===== src/rtl/alu_mult_seq_if.sv =====
// Handshake and operand/result bundle for the sequential shift-add multiplier.
// Optional Signed control appears only when ALU_MULT_SIGNED_EN is defined.
interface alu_mult_seq_if #(
  parameter int WIDTH = 32
);
  logic             Start;
  logic             Clear;
  logic [WIDTH-1:0] A;
  logic [WIDTH-1:0] B;
`ifdef ALU_MULT_SIGNED_EN
  logic             Signed;
`endif
  logic             Busy;
  logic             Done;
  logic [WIDTH-1:0] Result_Lo;
  logic [WIDTH-1:0] Result_Hi;

  modport master (
`ifdef ALU_MULT_SIGNED_EN
    output Signed,
`endif
    output Start, Clear, A, B,
    input  Busy, Done, Result_Lo, Result_Hi
  );

  modport slave (
`ifdef ALU_MULT_SIGNED_EN
    input  Signed,
`endif
    input  Start, Clear, A, B,
    output Busy, Done, Result_Lo, Result_Hi
  );
endinterface


===== src/rtl/alu_mult_seq.sv =====
// Iterative shift-add multiplier, one partial product per cycle, feeding the ALU MULT slot and HI path.
// Define ALU_MULT_SIGNED_EN to add the Signed input (two's-complement operands).
//
// state  | meaning
// S_IDLE | waiting for Start; operands latched on Start
// S_RUN  | one add/shift step per cycle, cnt counts down from WIDTH
// S_DONE | single cycle, Done=1, results valid
module alu_mult_seq #(
  parameter int WIDTH = 32,
  parameter int CNT_W = 6
) (
  input  logic          Clk,
  input  logic          Rst_n,
  alu_mult_seq_if.slave bus
);
  localparam int PW = 2 * WIDTH;

  typedef enum logic [1:0] {
    S_IDLE = 2'd0,
    S_RUN  = 2'd1,
    S_DONE = 2'd2
  } state_t;

  state_t           state;
  state_t           state_nxt;
  logic [WIDTH-1:0] mcand;
  logic [WIDTH-1:0] mplier;
  logic [PW-1:0]    acc;
  logic [CNT_W-1:0] cnt;
  logic [WIDTH-1:0] res_lo;
  logic [WIDTH-1:0] res_hi;
  logic [WIDTH:0]   add_sum;
  logic [PW-1:0]    acc_step;
  logic [PW-1:0]    product;
  logic [WIDTH-1:0] a_mag;
  logic [WIDTH-1:0] b_mag;
  logic             last_step;

`ifdef ALU_MULT_SIGNED_EN
  logic neg_q;

  // Magnitude of 0x80..0 wraps to itself, which read unsigned is exactly 2^(WIDTH-1).
  always_comb begin
    a_mag = bus.A;
    b_mag = bus.B;
    if (bus.Signed && bus.A[WIDTH-1]) a_mag = ~bus.A + WIDTH'(1);
    if (bus.Signed && bus.B[WIDTH-1]) b_mag = ~bus.B + WIDTH'(1);
  end
`else
  always_comb begin
    a_mag = bus.A;
    b_mag = bus.B;
  end
`endif

  always_comb begin
    add_sum  = {1'b0, acc[PW-1:WIDTH]} + (mplier[0] ? {1'b0, mcand} : {(WIDTH+1){1'b0}});
    acc_step = {add_sum, acc[WIDTH-1:1]};
`ifdef ALU_MULT_SIGNED_EN
    product  = neg_q ? (~acc_step + PW'(1)) : acc_step;
`else
    product  = acc_step;
`endif
  end

  assign last_step = (cnt == CNT_W'(1));

  always_ff @(posedge Clk or negedge Rst_n) begin
    if (!Rst_n) state <= S_IDLE;
    else        state <= state_nxt;
  end

  always_comb begin
    state_nxt = state;
    case (state)
      S_IDLE:  if (bus.Start) state_nxt = S_RUN;
      S_RUN:   if (last_step) state_nxt = S_DONE;
      S_DONE:  state_nxt = S_IDLE;
      default: state_nxt = S_IDLE;
    endcase
    if (bus.Clear) state_nxt = S_IDLE;
  end

  always_ff @(posedge Clk or negedge Rst_n) begin
    if (!Rst_n) begin
      mcand  <= '0;
      mplier <= '0;
      acc    <= '0;
      cnt    <= '0;
      res_lo <= '0;
      res_hi <= '0;
`ifdef ALU_MULT_SIGNED_EN
      neg_q  <= 1'b0;
`endif
    end else if (!bus.Clear) begin
      if (state == S_IDLE && bus.Start) begin
        mcand  <= a_mag;
        mplier <= b_mag;
        acc    <= '0;
        cnt    <= CNT_W'(WIDTH);
`ifdef ALU_MULT_SIGNED_EN
        neg_q  <= bus.Signed & (bus.A[WIDTH-1] ^ bus.B[WIDTH-1]);
`endif
      end else if (state == S_RUN) begin
        acc    <= acc_step;
        mplier <= mplier >> 1;
        cnt    <= cnt - CNT_W'(1);
        // Results load on the RUN->DONE edge so they line up with Done.
        if (last_step) begin
          res_lo <= product[WIDTH-1:0];
          res_hi <= product[PW-1:WIDTH];
        end
      end
    end
  end

  assign bus.Busy      = (state == S_RUN) || (state == S_DONE);
  assign bus.Done      = (state == S_DONE);
  assign bus.Result_Lo = res_lo;
  assign bus.Result_Hi = res_hi;
endmodule


===== src/flat_wrapper.sv =====
// flat-port wrapper written by rule: the top's interface ports become plain ports
module alu_mult_seq_flat 
#(
  parameter int WIDTH = 32,
  parameter int CNT_W = 6
)
  (Clk, Rst_n, bus_Start, bus_Clear, bus_A, bus_B, bus_Busy, bus_Done, bus_Result_Lo, bus_Result_Hi);
  alu_mult_seq_if #(.WIDTH(WIDTH)) bus_i ();
  input  logic Clk;
  input  logic Rst_n;
  input wire logic [$bits(bus_i.Start)-1:0] bus_Start;
  input wire logic [$bits(bus_i.Clear)-1:0] bus_Clear;
  input wire logic [$bits(bus_i.A)-1:0] bus_A;
  input wire logic [$bits(bus_i.B)-1:0] bus_B;
  output wire logic [$bits(bus_i.Busy)-1:0] bus_Busy;
  output wire logic [$bits(bus_i.Done)-1:0] bus_Done;
  output wire logic [$bits(bus_i.Result_Lo)-1:0] bus_Result_Lo;
  output wire logic [$bits(bus_i.Result_Hi)-1:0] bus_Result_Hi;
  assign bus_i.Start = bus_Start;
  assign bus_i.Clear = bus_Clear;
  assign bus_i.A = bus_A;
  assign bus_i.B = bus_B;
  assign bus_Busy = bus_i.Busy;
  assign bus_Done = bus_i.Done;
  assign bus_Result_Lo = bus_i.Result_Lo;
  assign bus_Result_Hi = bus_i.Result_Hi;
  alu_mult_seq #(.WIDTH(WIDTH), .CNT_W(CNT_W)) u_core (.Clk(Clk), .Rst_n(Rst_n), .bus(bus_i));
endmodule

===== config.mk =====
export PLATFORM = ihp-sg13g2
export DESIGN_NAME = alu_mult_seq_flat
export DESIGN_NICKNAME = d
export VERILOG_FILES = /design/src/rtl/alu_mult_seq_if.sv /design/src/rtl/alu_mult_seq.sv /design/src/flat_wrapper.sv
export SDC_FILE = /design/constraint.sdc
export NUM_CORES = 1
export LEC_CHECK = 0
export ABC_AREA = 1
export BUFFER_PORTS_ARGS = -buffer_cell sg13g2_buf_2
export CAP_MARGIN = 20
export CORE_ASPECT_RATIO = 1.25
export CORE_MARGIN = 20
export CORE_UTILIZATION = 40
export CTS_CLUSTER_SIZE = 7
export DETAILED_ROUTE_END_ITERATION = 12
export HOLD_SLACK_MARGIN = 0.08
export PLACE_DENSITY = 0.7
export SLEW_MARGIN = 25
export SYNTH_ARGS = -nofsm -noshare
export SYNTH_HDL_FRONTEND = slang
export SYNTH_SLANG_ARGS = --single-unit

===== constraint.sdc =====
create_clock -name Clk -period 2.39 [get_ports Clk]
set_input_delay 0.478 -clock Clk [delete_from_list [all_inputs] [get_ports Clk]]
set_output_delay 0.478 -clock Clk [all_outputs]
set_load 0.005 [all_outputs]

===== ihp-sg13g2_excerpts/config.mk =====
# Excerpt of ihp-sg13g2/config.mk
# The design's config.mk overrides what is set with ?=.
export DONT_USE_CELLS += \
sg13g2_lgcp_1 \
sg13g2_sighold \
sg13g2_slgcp_1 \
sg13g2_dfrbp_2
export CORE_MARGIN ?= 17.5
export PLACE_DENSITY ?= 0.65
export MIN_ROUTING_LAYER    ?= Metal2
export MAX_ROUTING_LAYER    ?= Metal5

===== ihp-sg13g2_excerpts/tech.lef =====
# Excerpt of ihp-sg13g2/lef/sg13g2_tech.lef
LAYER Metal1
  TYPE ROUTING ;
  DIRECTION HORIZONTAL ;
  PITCH 0.42 ;
  WIDTH 0.16 ;
END Metal1
LAYER Metal2
  TYPE ROUTING ;
  DIRECTION VERTICAL ;
  PITCH 0.48 ;
  WIDTH 0.20 ;
END Metal2
LAYER Metal3
  TYPE ROUTING ;
  DIRECTION HORIZONTAL ;
  PITCH 0.42 ;
  WIDTH 0.20 ;
END Metal3
LAYER Metal4
  TYPE ROUTING ;
  DIRECTION VERTICAL ;
  PITCH 0.48 ;
  WIDTH 0.20 ;
END Metal4
LAYER Metal5
  TYPE ROUTING ;
  DIRECTION HORIZONTAL ;
  PITCH 0.42 ;
  WIDTH 0.20 ;
END Metal5
# Excerpt of ihp-sg13g2/lef/sg13g2_stdcell.lef
SITE CoreSite
  CLASS CORE ;
  SIZE 0.48 BY 3.78 ;
END CoreSite

===== ihp-sg13g2_excerpts/setRC.tcl =====
# Excerpt of ihp-sg13g2/setRC.tcl
# kohm/um and pF/um, for estimates until the routed wires are extracted.
set_layer_rc -layer Metal2 -resistance 2.53519E-03 -capacitance 1.69121E-04
set_layer_rc -layer Metal3 -resistance 1.54329E-03 -capacitance 1.82832E-04
set_layer_rc -layer Metal4 -resistance 6.31424E-04 -capacitance 1.66454E-04
set_layer_rc -layer Metal5 -resistance 6.84051E-04 -capacitance 8.57431E-05
set_wire_rc -signal -resistance 2.07259E-03 -capacitance 1.73072E-04
set_wire_rc -clock -resistance 2.48603E-03 -capacitance 1.44812E-04

===== ihp-sg13g2_excerpts/cells.lib =====
/* Excerpt of the cell library that the flow read, with its values unchanged. Cells: for some kinds
   of gate, the type with the most instances after synthesis. It also covers part of the worst setup
   path after synthesis. Delay tables are given for some arcs of that path. Of an arc's conditions,
   only those that set its delay on the path are kept. The other tables are samples, cut to their
   first index points. Everything else is left out. */
/* ihp-sg13g2/lib/sg13g2_stdcell_typ_1p20V_25C.lib */
library (sg13g2_stdcell_typ_1p20V_25C) {
  delay_model : table_lookup;
  capacitive_load_unit (1,pf);
  leakage_power_unit : "1pW";
  time_unit : "1ns";
  voltage_unit : "1V";
  nom_temperature : 25;
  nom_voltage : 1.2;
  operating_conditions (sg13g2_stdcell_typ_1p20V_25C) {
    process : 1;
    temperature : 25;
    voltage : 1.2;
  }
  power_lut_template (POWER_7x7ds1) {
    variable_1 : input_transition_time;
    variable_2 : total_output_net_capacitance;
  }
  lu_table_template (TIMING_DELAY_7x7ds1) {
    variable_1 : input_net_transition;
    variable_2 : total_output_net_capacitance;
  }
  power_lut_template (passive_POWER_7x1ds1) {
    variable_1 : input_transition_time;
  }
  cell (sg13g2_buf_16) {
    area : 45.36;
    pin (X) {
      direction : "output";
      function : "A";
      timing () {
        related_pin : "A";
        timing_sense : positive_unate;
        timing_type : combinational;
        cell_rise (TIMING_DELAY_7x7ds1) {
          index_1 ("0.0186, 0.0966, 0.174, 0.3294, 0.6408, 1.263, 2.5074");
          index_2 ("0.001, 0.3744, 0.624, 1.0368, 1.728, 2.88, 4.8");
          values ( \
            "0.0559696, 0.129942, 0.174003, 0.246122, 0.366899, 0.567565, 0.901839", \
            "0.09361, 0.168776, 0.212744, 0.284899, 0.405533, 0.606663, 0.940961", \
            "0.118026, 0.195208, 0.238981, 0.311206, 0.431669, 0.632459, 0.966917", \
            "0.153532, 0.234971, 0.278392, 0.350112, 0.470125, 0.670778, 1.00496", \
            "0.20233, 0.294003, 0.336776, 0.408536, 0.527923, 0.72739, 1.06152", \
            "0.267844, 0.375442, 0.419163, 0.490642, 0.60992, 0.808407, 1.14129", \
            "0.357741, 0.487835, 0.534002, 0.609052, 0.728364, 0.926306, 1.25873" \
          );
        }
      }
    }
    pin (A) {
      direction : "input";
      capacitance : 0.0170499;
    }
  }
  cell (sg13g2_dfrbpq_1) {
    area : 48.9888;
    cell_leakage_power : 510.516;
    pin (Q) {
      direction : "output";
      function : "IQ";
      timing () {
        related_pin : "CLK";
        timing_sense : non_unate;
        timing_type : rising_edge;
        cell_rise (TIMING_DELAY_7x7ds1) {
          index_1 ("0.0186, 0.0966, 0.174, 0.3294, 0.6408, 1.263, 2.5074");
          index_2 ("0.001, 0.0234, 0.039, 0.0648, 0.108, 0.18, 0.3");
          values ( \
            "0.156312, 0.221556, 0.264872, 0.336742, 0.456284, 0.655461, 0.98727", \
            "0.193883, 0.259702, 0.303134, 0.374646, 0.494267, 0.693571, 1.02603", \
            "0.219552, 0.28525, 0.328671, 0.400172, 0.519756, 0.718981, 1.05283", \
            "0.258003, 0.323679, 0.367198, 0.438686, 0.558207, 0.75734, 1.0894", \
            "0.313349, 0.378983, 0.422406, 0.494019, 0.613563, 0.812697, 1.14462", \
            "0.389671, 0.455303, 0.498808, 0.570266, 0.689911, 0.889149, 1.22102", \
            "0.492522, 0.55849, 0.601935, 0.673454, 0.793027, 0.992345, 1.32417" \
          );
        }
      }
    }
    pin (CLK) {
      direction : "input";
      capacitance : 0.00276968;
      internal_power () {
        rise_power (passive_POWER_7x1ds1) {
          index_1 ("0.0186, 0.0966, 0.174");
          values ( \
            "0.0110468, 0.0106605, 0.0106869" \
          );
        }
      }
    }
    pin (D) {
      direction : "input";
      capacitance : 0.00141962;
    }
    pin (RESET_B) {
      direction : "input";
      capacitance : 0.00508666;
    }
    ff (IQ,IQN) {
      clear : "RESET_B'";
      clocked_on : "CLK";
      next_state : "D";
    }
  }
  cell (sg13g2_nand2_1) {
    area : 7.2576;
    cell_leakage_power : 81.2456;
    pin (Y) {
      direction : "output";
      function : "!(A*B)";
    }
    pin (A) {
      direction : "input";
      capacitance : 0.00288593;
    }
    pin (B) {
      direction : "input";
      capacitance : 0.00297812;
    }
  }
  cell (sg13g2_o21ai_1) {
    area : 9.072;
    cell_leakage_power : 126.64;
    pin (Y) {
      direction : "output";
      function : "!((A1+A2)*B1)";
      internal_power () {
        related_pin : "B1";
        rise_power (POWER_7x7ds1) {
          index_1 ("0.0186, 0.0966");
          index_2 ("0.001, 0.0234");
          values ( \
            "0.00172614, 0.00224959", \
            "0.00156982, 0.00200902" \
          );
        }
      }
    }
    pin (A1) {
      direction : "input";
      capacitance : 0.00337155;
    }
    pin (A2) {
      direction : "input";
      capacitance : 0.0033406;
    }
    pin (B1) {
      direction : "input";
      capacitance : 0.00320963;
    }
  }
  cell (sg13g2_xnor2_1) {
    area : 14.5152;
    pin (Y) {
      direction : "output";
      function : "!(A^B)";
      timing () {
        related_pin : "B";
        timing_sense : positive_unate;
        timing_type : combinational;
        when : "A";
        cell_rise (TIMING_DELAY_7x7ds1) {
          index_1 ("0.0186, 0.0966, 0.174, 0.3294, 0.6408, 1.263, 2.5074");
          index_2 ("0.001, 0.0234, 0.039, 0.0648, 0.108, 0.18, 0.3");
          values ( \
            "0.0680719, 0.134896, 0.177704, 0.248856, 0.36832, 0.567506, 0.899342", \
            "0.100331, 0.168662, 0.211868, 0.283028, 0.402285, 0.601294, 0.933372", \
            "0.121679, 0.190904, 0.234317, 0.305513, 0.424818, 0.623668, 0.955764", \
            "0.151833, 0.223555, 0.266759, 0.337825, 0.457747, 0.656362, 0.988317", \
            "0.193827, 0.272249, 0.315637, 0.386263, 0.505466, 0.704191, 1.03646", \
            "0.248798, 0.339586, 0.384086, 0.45566, 0.573466, 0.77121, 1.1025", \
            "0.320612, 0.432492, 0.480335, 0.552726, 0.672576, 0.87284, 1.20327" \
          );
        }
      }
    }
    pin (A) {
      direction : "input";
      capacitance : 0.00562179;
    }
    pin (B) {
      direction : "input";
      capacitance : 0.00508831;
    }
  }
}

==> After elaboration in Yosys (flattened, before gate mapping) <==
Cells that the tools add are included.
{ "classes": {"n_addsub": 2, "eq_ne": 5, "muxes": 11, "bitwise_logic": 2, "n_reduce_logical": 8} }
{ "op_table": {"columns": ["cell", "count"], "rows": [
  ["64-bit 2-to-1 mux", 2],
  ["32-bit 2-to-1 mux", 3],
  ["32-bit by 33-bit adder with 33-bit output", 1],
  ["6-bit 2-to-1 mux", 2],
  ["6-bit by 1-bit equality test with 1-bit output, second input constant", 1],
  ["2-bit 2-to-1 mux", 3],
  ["2-bit AND reduction", 3],
  ["6-bit by 1-bit subtractor with 6-bit output, second input constant", 1],
  ["2-bit case mux with 2 select lines", 1],
  ["4-bit AND reduction", 1],
  ["3-bit by 2-bit inequality test with 1-bit output, second input constant", 1],
  ["3-bit inequality test, second input constant", 1],
  ["2-bit by 1-bit equality test with 1-bit output, second input constant", 1],
  ["2-bit equality test, second input constant", 1],
  ["2-bit logical NOT", 1],
  ["1-bit NOT", 2],
  ["2-bit nonzero test", 1],
  ["1-bit logical AND", 1],
  ["1-bit logical OR", 1]
]} }
{ "totals": {"reg_bits": 200} }

==> Depth between registers and ports, before layout <==
{ "logic_depth": {"word_depth": 4, "mapped_depth": 35, "mapped_depth_nobuf": 34} }

==> Least setup slack after synthesis <==
OpenSTA, ideal clock, no wires.
{ "synth_timing": {"kind": "register to register", "start": "register u_core.mplier[0]", "end": "register u_core.res_hi[29] (netlist: u_core.bus.Result_Hi[29])", "t_arrival_ps": 2087, "t_required_ps": 2272, "setup_slack_ps": 186, "path_stages_with_launch": 35, "period_less_slack_ps": 2204, "path_cell_list": "dfrbpq_1 buf_16 nand2_2 nand2_2 nand3_1 nand2_2 nand3_1 nand2_2 nand2_2 nand2_1 nand3_1 nand2_2 nand3_1 nand2_2 nand2_1 nand2_2 nand2_2 nand2_2 nand2_1 nand2_2 nand2_2 nand2_2 nand2_1 nand2_2 nand2_2 nand2_2 nand2_1 nand2_2 nand2_2 nand2_2 nand2_1 nand2_2 xnor2_1 nand2_1 nand2_1"} }
{ "synth_via": {"elab_chain_cells": 2} }
{ "synth_rtl": {"columns": ["item", "line", "rtl"], "rows": [
  ["start, declared", "alu_mult_seq.sv:27", "logic [WIDTH-1:0] mplier;"],
  ["start signal, assigned", "alu_mult_seq.sv:98", "mplier <= b_mag;"],
  ["start signal, assigned", "alu_mult_seq.sv:106", "mplier <= mplier >> 1;"],
  ["32-bit 2-to-1 mux", "alu_mult_seq.sv:57", "add_sum = {1'b0, acc[PW-1:WIDTH]} + (mplier[0] ? {1'b0, mcand} : {(WIDTH+1){1'b0}});"],
  ["32-bit by 33-bit adder with 33-bit output", "alu_mult_seq.sv:57", null],
  ["end signal, assigned", "alu_mult_seq.sv:111", "res_hi <= product[PW-1:WIDTH];"],
  ["end, declared", "alu_mult_seq.sv:31", "logic [WIDTH-1:0] res_hi;"]
]} }
No other way between the ends.
A chain may end at the register's enable or synchronous reset.

==> Final worst setup path <==
{ "layout_timing": {"start": "register u_core.mplier[0]", "end": "register u_core.acc[37]"} }
{ "layout_via": {"elab_chain_cells": 4} }
{ "layout_rtl": {"columns": ["item", "line", "rtl"], "rows": [
  ["32-bit 2-to-1 mux", "alu_mult_seq.sv:57", null],
  ["32-bit by 33-bit adder with 33-bit output", "alu_mult_seq.sv:57", null],
  ["64-bit 2-to-1 mux", "alu_mult_seq.sv:104", "end else if (state == S_RUN) begin"],
  ["64-bit 2-to-1 mux", "alu_mult_seq.sv:96", "if (state == S_IDLE && bus.Start) begin"],
  ["end signal, assigned", "alu_mult_seq.sv:105", "acc <= acc_step;"],
  ["end, declared", "alu_mult_seq.sv:28", "logic [PW-1:0] acc;"]
]} }
No other way between the ends. The select of a mux whose other input is x is not followed.

==> The excerpt's cells in the synthesized netlist <==
{ "synth_cell_usage": {"columns": ["cell_type", "count", "area_um2"], "rows": [
  ["o21ai_1", 206, 1868.8],
  ["dfrbpq_1", 199, 9748.8],
  ["nand2_1", 188, 1364.4],
  ["xnor2_1", 12, 174.2],
  ["buf_16", 1, 45.4],
  ["types not in the excerpt (22)", 493, 4104.2],
  ["total", 1099, 17305.7]
]} }

==> Worst setup path after synthesis, arc by arc <==
OpenSTA, ideal clock, no wires.
{ "synth_launch": {"kind": "register to register", "launch_clock_arrival_ns": 0.0000} }
{ "synth_path_arcs": {"columns": ["cell_type", "arc", "edges", "in_slew_ns", "fanout", "load_cap_pF", "arc_delay_ns", "out_arrival_ns"], "rows": [
  ["dfrbpq_1", "CLK to Q", "rise to rise", 0.0000, 4, 0.0317, 0.2355, 0.2355],
  ["buf_16", "A to X", "rise to rise", 0.1364, 10, 0.0310, 0.1123, 0.3478],
  ["nand2_2", "A to Y", "rise to fall", 0.0273, 1, 0.0055, 0.0402, 0.3880],
  ["nand2_2", "A to Y", "fall to rise", 0.0329, 2, 0.0061, 0.0317, 0.4197],
  ["nand3_1", "B to Y", "rise to fall", 0.0276, 3, 0.0112, 0.1187, 0.5384],
  ["nand2_2", "A to Y", "fall to rise", 0.1186, 3, 0.0088, 0.0581, 0.5966],
  ["nand3_1", "A to Y", "rise to fall", 0.0465, 1, 0.0055, 0.0812, 0.6778],
  ["nand2_2", "A to Y", "fall to rise", 0.0844, 2, 0.0108, 0.0546, 0.7324],
  ["nand2_2", "A to Y", "rise to fall", 0.0528, 1, 0.0028, 0.0414, 0.7738],
  ["nand2_1", "A to Y", "fall to rise", 0.0280, 2, 0.0059, 0.0399, 0.8136],
  ["nand3_1", "A to Y", "rise to fall", 0.0420, 2, 0.0084, 0.0978, 0.9114],
  ["nand2_2", "A to Y", "fall to rise", 0.1023, 2, 0.0058, 0.0494, 0.9608],
  ["[11 not listed]", null, null, null, null, null, null, null],
  ["nand2_2", "A to Y", "fall to rise", 0.0470, 2, 0.0109, 0.0434, 1.5445],
  ["nand2_2", "A to Y", "rise to fall", 0.0438, 1, 0.0055, 0.0451, 1.5895],
  ["nand2_2", "A to Y", "fall to rise", 0.0351, 2, 0.0081, 0.0355, 1.6250],
  ["nand2_1", "A to Y", "rise to fall", 0.0387, 1, 0.0055, 0.0559, 1.6809],
  ["nand2_2", "A to Y", "fall to rise", 0.0470, 3, 0.0138, 0.0481, 1.7290],
  ["nand2_2", "A to Y", "rise to fall", 0.0494, 1, 0.0055, 0.0467, 1.7757],
  ["nand2_2", "A to Y", "fall to rise", 0.0347, 2, 0.0080, 0.0352, 1.8109],
  ["nand2_1", "A to Y", "rise to fall", 0.0419, 1, 0.0055, 0.0570, 1.8679],
  ["nand2_2", "A to Y", "fall to rise", 0.0473, 2, 0.0080, 0.0388, 1.9067],
  ["xnor2_1", "B to Y", "rise to rise", 0.0401, 2, 0.0059, 0.0915, 1.9982],
  ["nand2_1", "A to Y", "rise to fall", 0.0827, 1, 0.0028, 0.0579, 2.0561],
  ["nand2_1", "A to Y", "fall to rise", 0.0426, 1, 0.0014, 0.0305, 2.0866]
]} }
{ "synth_capture": {"t_arrival_ns": 2.0866, "t_required_ns": 2.2724, "setup_slack_ns": 0.1858} }

==> impl_metrics.env <==
export IMPL_syn_inst=1099
export IMPL_ir_drop_uv=17500
export IMPL_status="finished, violations left"
export IMPL_layout_drive_gt1_share_pct=18.2
export IMPL_port_buffers=133
export IMPL_post_synth_top_area_fraction_pct=56.3
export IMPL_place_congestion=0.520
export IMPL_final_setup_viol_count=2
export IMPL_synth_seq_cells=199
export IMPL_num_antenna_cells=0
export IMPL_cp_common_cell="buf_1"
export IMPL_p_leak_nw=1450
export IMPL_hold_depth=3
export IMPL_drv_cap=0
export IMPL_clkLatencyLatePin_ns=0.37
export IMPL_fin_crit_sh_pct=104
export IMPL_synthTopCellsByCount="o21ai_1 (206), dfrbpq_1 (199), nand2_1 (188), inv_1 (123), nor2_1 (68)"
export IMPL_grt_pass1_vias=8091
export IMPL_failed_checks="fanout limit, setup timing"
export IMPL_fin_crit_ns=2.48
export IMPL_fmax_mhz=404
export IMPL_num_nets_final=1444
export IMPL_fp_dieW_um=226
export IMPL_place_hpwl_um=25100
export IMPL_finalHoldViolations=0
export IMPL_antenna_found_initial=0
export IMPL_first_iter_violations=279
export IMPL_reg2reg_from="u_core.mplier[0]$_DFFE_PN0P_"
export IMPL_ant_nets=0
export IMPL_routedWlPerCell_um=24.4
export IMPL_worstHoldEndpoint="u_core.mcand[31]$_DFFE_PN0P_"
export IMPL_yosys_warnings=1
export IMPL_cts_sinks=199
export IMPL_root_buffer="buf_8"
export IMPL_drv_fanout=1
export IMPL_routed_wirelength_um=33700
export IMPL_cts_clk_slew_worst_paths_ns=0.03
export IMPL_worstSetupStartpointType="flop"
export IMPL_cts_buffer_depth=3
export IMPL_cts_hold_buffers=0
export IMPL_power_per_cell_area_nw_per_um2=547
export IMPL_cts_tree="built"
export IMPL_rsz0062_at_grt="true"
export IMPL_fin_ws_ns=-0.0856
export IMPL_clock_skew_ns=0.00628
export IMPL_crit_path_max_incr_delay_ns=0.24
export IMPL_dp_slack_ns=-0.0116
export IMPL_via_count=7931
export IMPL_io_pins=134
export IMPL_fp_dieArea_um2=61600
export IMPL_reg2reg_depth=28
export IMPL_setup_tns_final_ns=-0.165
export IMPL_crit_reg2reg_capture="u_core.acc[37]$_DFFE_PN0P_"
export IMPL_h_tree_depth=5
export IMPL_slew_headroom_pct=87.2
export IMPL_ff2ff_setup_slack_ns=-0.09
export IMPL_grt_start_max_net_pins=17
export IMPL_min_delay_start="bus_A[31]"
export IMPL_dieHeight_um=273
export IMPL_vias_per_cell=5.74
export IMPL_netlist_top_cells_area="dfrbpq_1 (56%), o21ai_1 (11%), nand2_1 (7.9%)"
export IMPL_grt_ovfl_total=0
export IMPL_final_max_slew_viol_count=0
export IMPL_grt_pass1_wl_um=51900
export IMPL_fillCellCount=2453
export IMPL_ys_flop_type="dfrbpq_1"
export IMPL_tap_cells=0
export IMPL_ys_seq_area_share_pct=56.3
export IMPL_dr_pass1_iters=4
export IMPL_ys_types=27
export IMPL_track_usage_pct=7.13
export IMPL_cts_made_buffers=49
export IMPL_area_growth_pct=20.1
export IMPL_hp_class="in2reg"
export IMPL_num_rows=60
export IMPL_tightest_slew_ns=0.321
export IMPL_start_util_pct=41.1
export IMPL_path_max_fanout=6
export IMPL_end_kind="flop"
export IMPL_cp_required_ns=2.63
export IMPL_path_class="reg2reg"
export IMPL_syn_area_per_cell_um2=15.7
export IMPL_yosysTopAreaCell="dfrbpq_1"
export IMPL_coreArea_um2=42100
export IMPL_synthesis_area_um2=17300
export IMPL_drc_errors=0
export IMPL_critPathSlowestCell="dfrbpq_2"
export IMPL_synth_most_common_cell="o21ai_1"
export IMPL_synth_net_count=1167
export IMPL_crit_arrival_ns=2.71
-- metal layers --
| metal | vias up | track usage (%) | wire, µm |
|---|---|---|---|
| Metal3 | 139 | 11.4 | 14600 |
| Metal1 | 4255 | - | - |
| Metal4 | 4 | 0 | 769 |
| Metal2 | 3533 | 17.8 | 18300 |
| Metal5 | - | 0 | 33 |
-- layout make-up --
type	count	area (µm²)	share of cell area, %
Sequential cell	199	9750	46.9
Inverter	124	680	3.27
Timing Repair Buffer	282	2330	11.2
Clock buffer	49	1500	7.24
Multi-Input combinational cell	720	6490	31.2
Clock inverter	7	38.1	0.183
-- worst max path at each step --
stage	start	end	slack (ns)	cells past startpoint
6_report	u_core.mplier[0]$_DFFE_PN0P_	u_core.acc[37]$_DFFE_PN0P_	-0.09	28
3_5_place_dp	u_core.mplier[0]$_DFFE_PN0P_	u_core.acc[62]$_DFFE_PN0P_	-0.01	30
2_1_floorplan	u_core.mplier[0]$_DFFE_PN0P_	u_core.bus.Result_Hi[29]$_DFFE_PN0P_	0.19	34
4_1_cts	u_core.mplier[0]$_DFFE_PN0P_	u_core.acc[62]$_DFFE_PN0P_	0.02	30
3_3_place_gp	u_core.mplier[0]$_DFFE_PN0P_	u_core.bus.Result_Hi[30]$_DFFE_PN0P_	0.07	30
5_1_grt	u_core.mplier[0]$_DFFE_PN0P_	u_core.acc[37]$_DFFE_PN0P_	-0.29	25
-- worst max-delay path, delay by kind of cell (launching register included) --
family | cells | cell delay (ns)
flip-flops | 1 | 0.24
buffers and inverters | 18 | 1.26
AND/OR/NAND/NOR | 9 | 0.71
AO/OA/AOI/OAI | 1 | 0.11
-- report_power, final --
part,internal (mW),switching [mW]
registers,5.76,0.314
logic,0.878,1.40
clock network,2.00,1.03
total,8.63,2.74
-- repair_timing --
action | 4_1_cts | 5_1_grt
setup endpoints to repair | 9 | 18
setup buffers | 0 | 32
pin swaps | 0 | 6
gates resized for setup | 1 | 22
hold endpoints to repair | 0 | 0
-- registers in the layout (all words and copies together), names as in the netlist --
signal and count:
u_core.bus.Result_Lo 32, u_core.bus.Result_Hi 32, u_core.cnt 6, u_core.acc 63
u_core.state 2, u_core.mplier 32, u_core.mcand 32
-- placed cells by master (no fill, tap or decap), drive strengths merged --
| cell | count |
|---|---|
| or2 | 1 |
| nand2b | 53 |
| buf | 331 |
| dfrbpq | 199 |
| nor3 | 26 |
| nand2 | 229 |
| nor4 | 1 |
| xnor2 | 12 |
| and2 | 1 |
| o21ai | 206 |
| nor2b | 4 |
| a21o | 1 |
| a21oi | 64 |
| nand3b | 1 |
| nand3 | 22 |
| nor2 | 68 |
| and3 | 4 |
| xor2 | 13 |
| mux2 | 12 |
| inv | 131 |
| a221oi | 2 |
-- through the flow --
stage | power (mW) | hold WS, ns | util [%] | instances | area [µm²]
floorplan | 7.54 | 0.268 | - | 1099 | 17300
global placement | 8.26 | 0.277 | 44.9 | 1293 | 18900
detailed placement | 8.31 | 0.281 | 44.9 | 1293 | 18900
CTS | 11.4 | 0.242 | 48.6 | 1349 | 20500
global route | 11.9 | 0.240 | 49.3 | 1381 | 20800
finish | 11.4 | 0.270 | 49.3 | 1381 | 20800
-- cell families (layout without fill, tap and decap cells) --
family / after synthesis / count (layout) / synth area share, %
simple gates: 410 / 410 / 19.4
flops: 199 / 199 / 56.3
compound gates: 273 / 273 / 14.4
mux: 12 / 12 / 1.26
buf+inv: 180 / 462 / 6.54
xor+xnor: 25 / 25 / 2.10
Note: power is estimated with default switching activity, not from simulation.
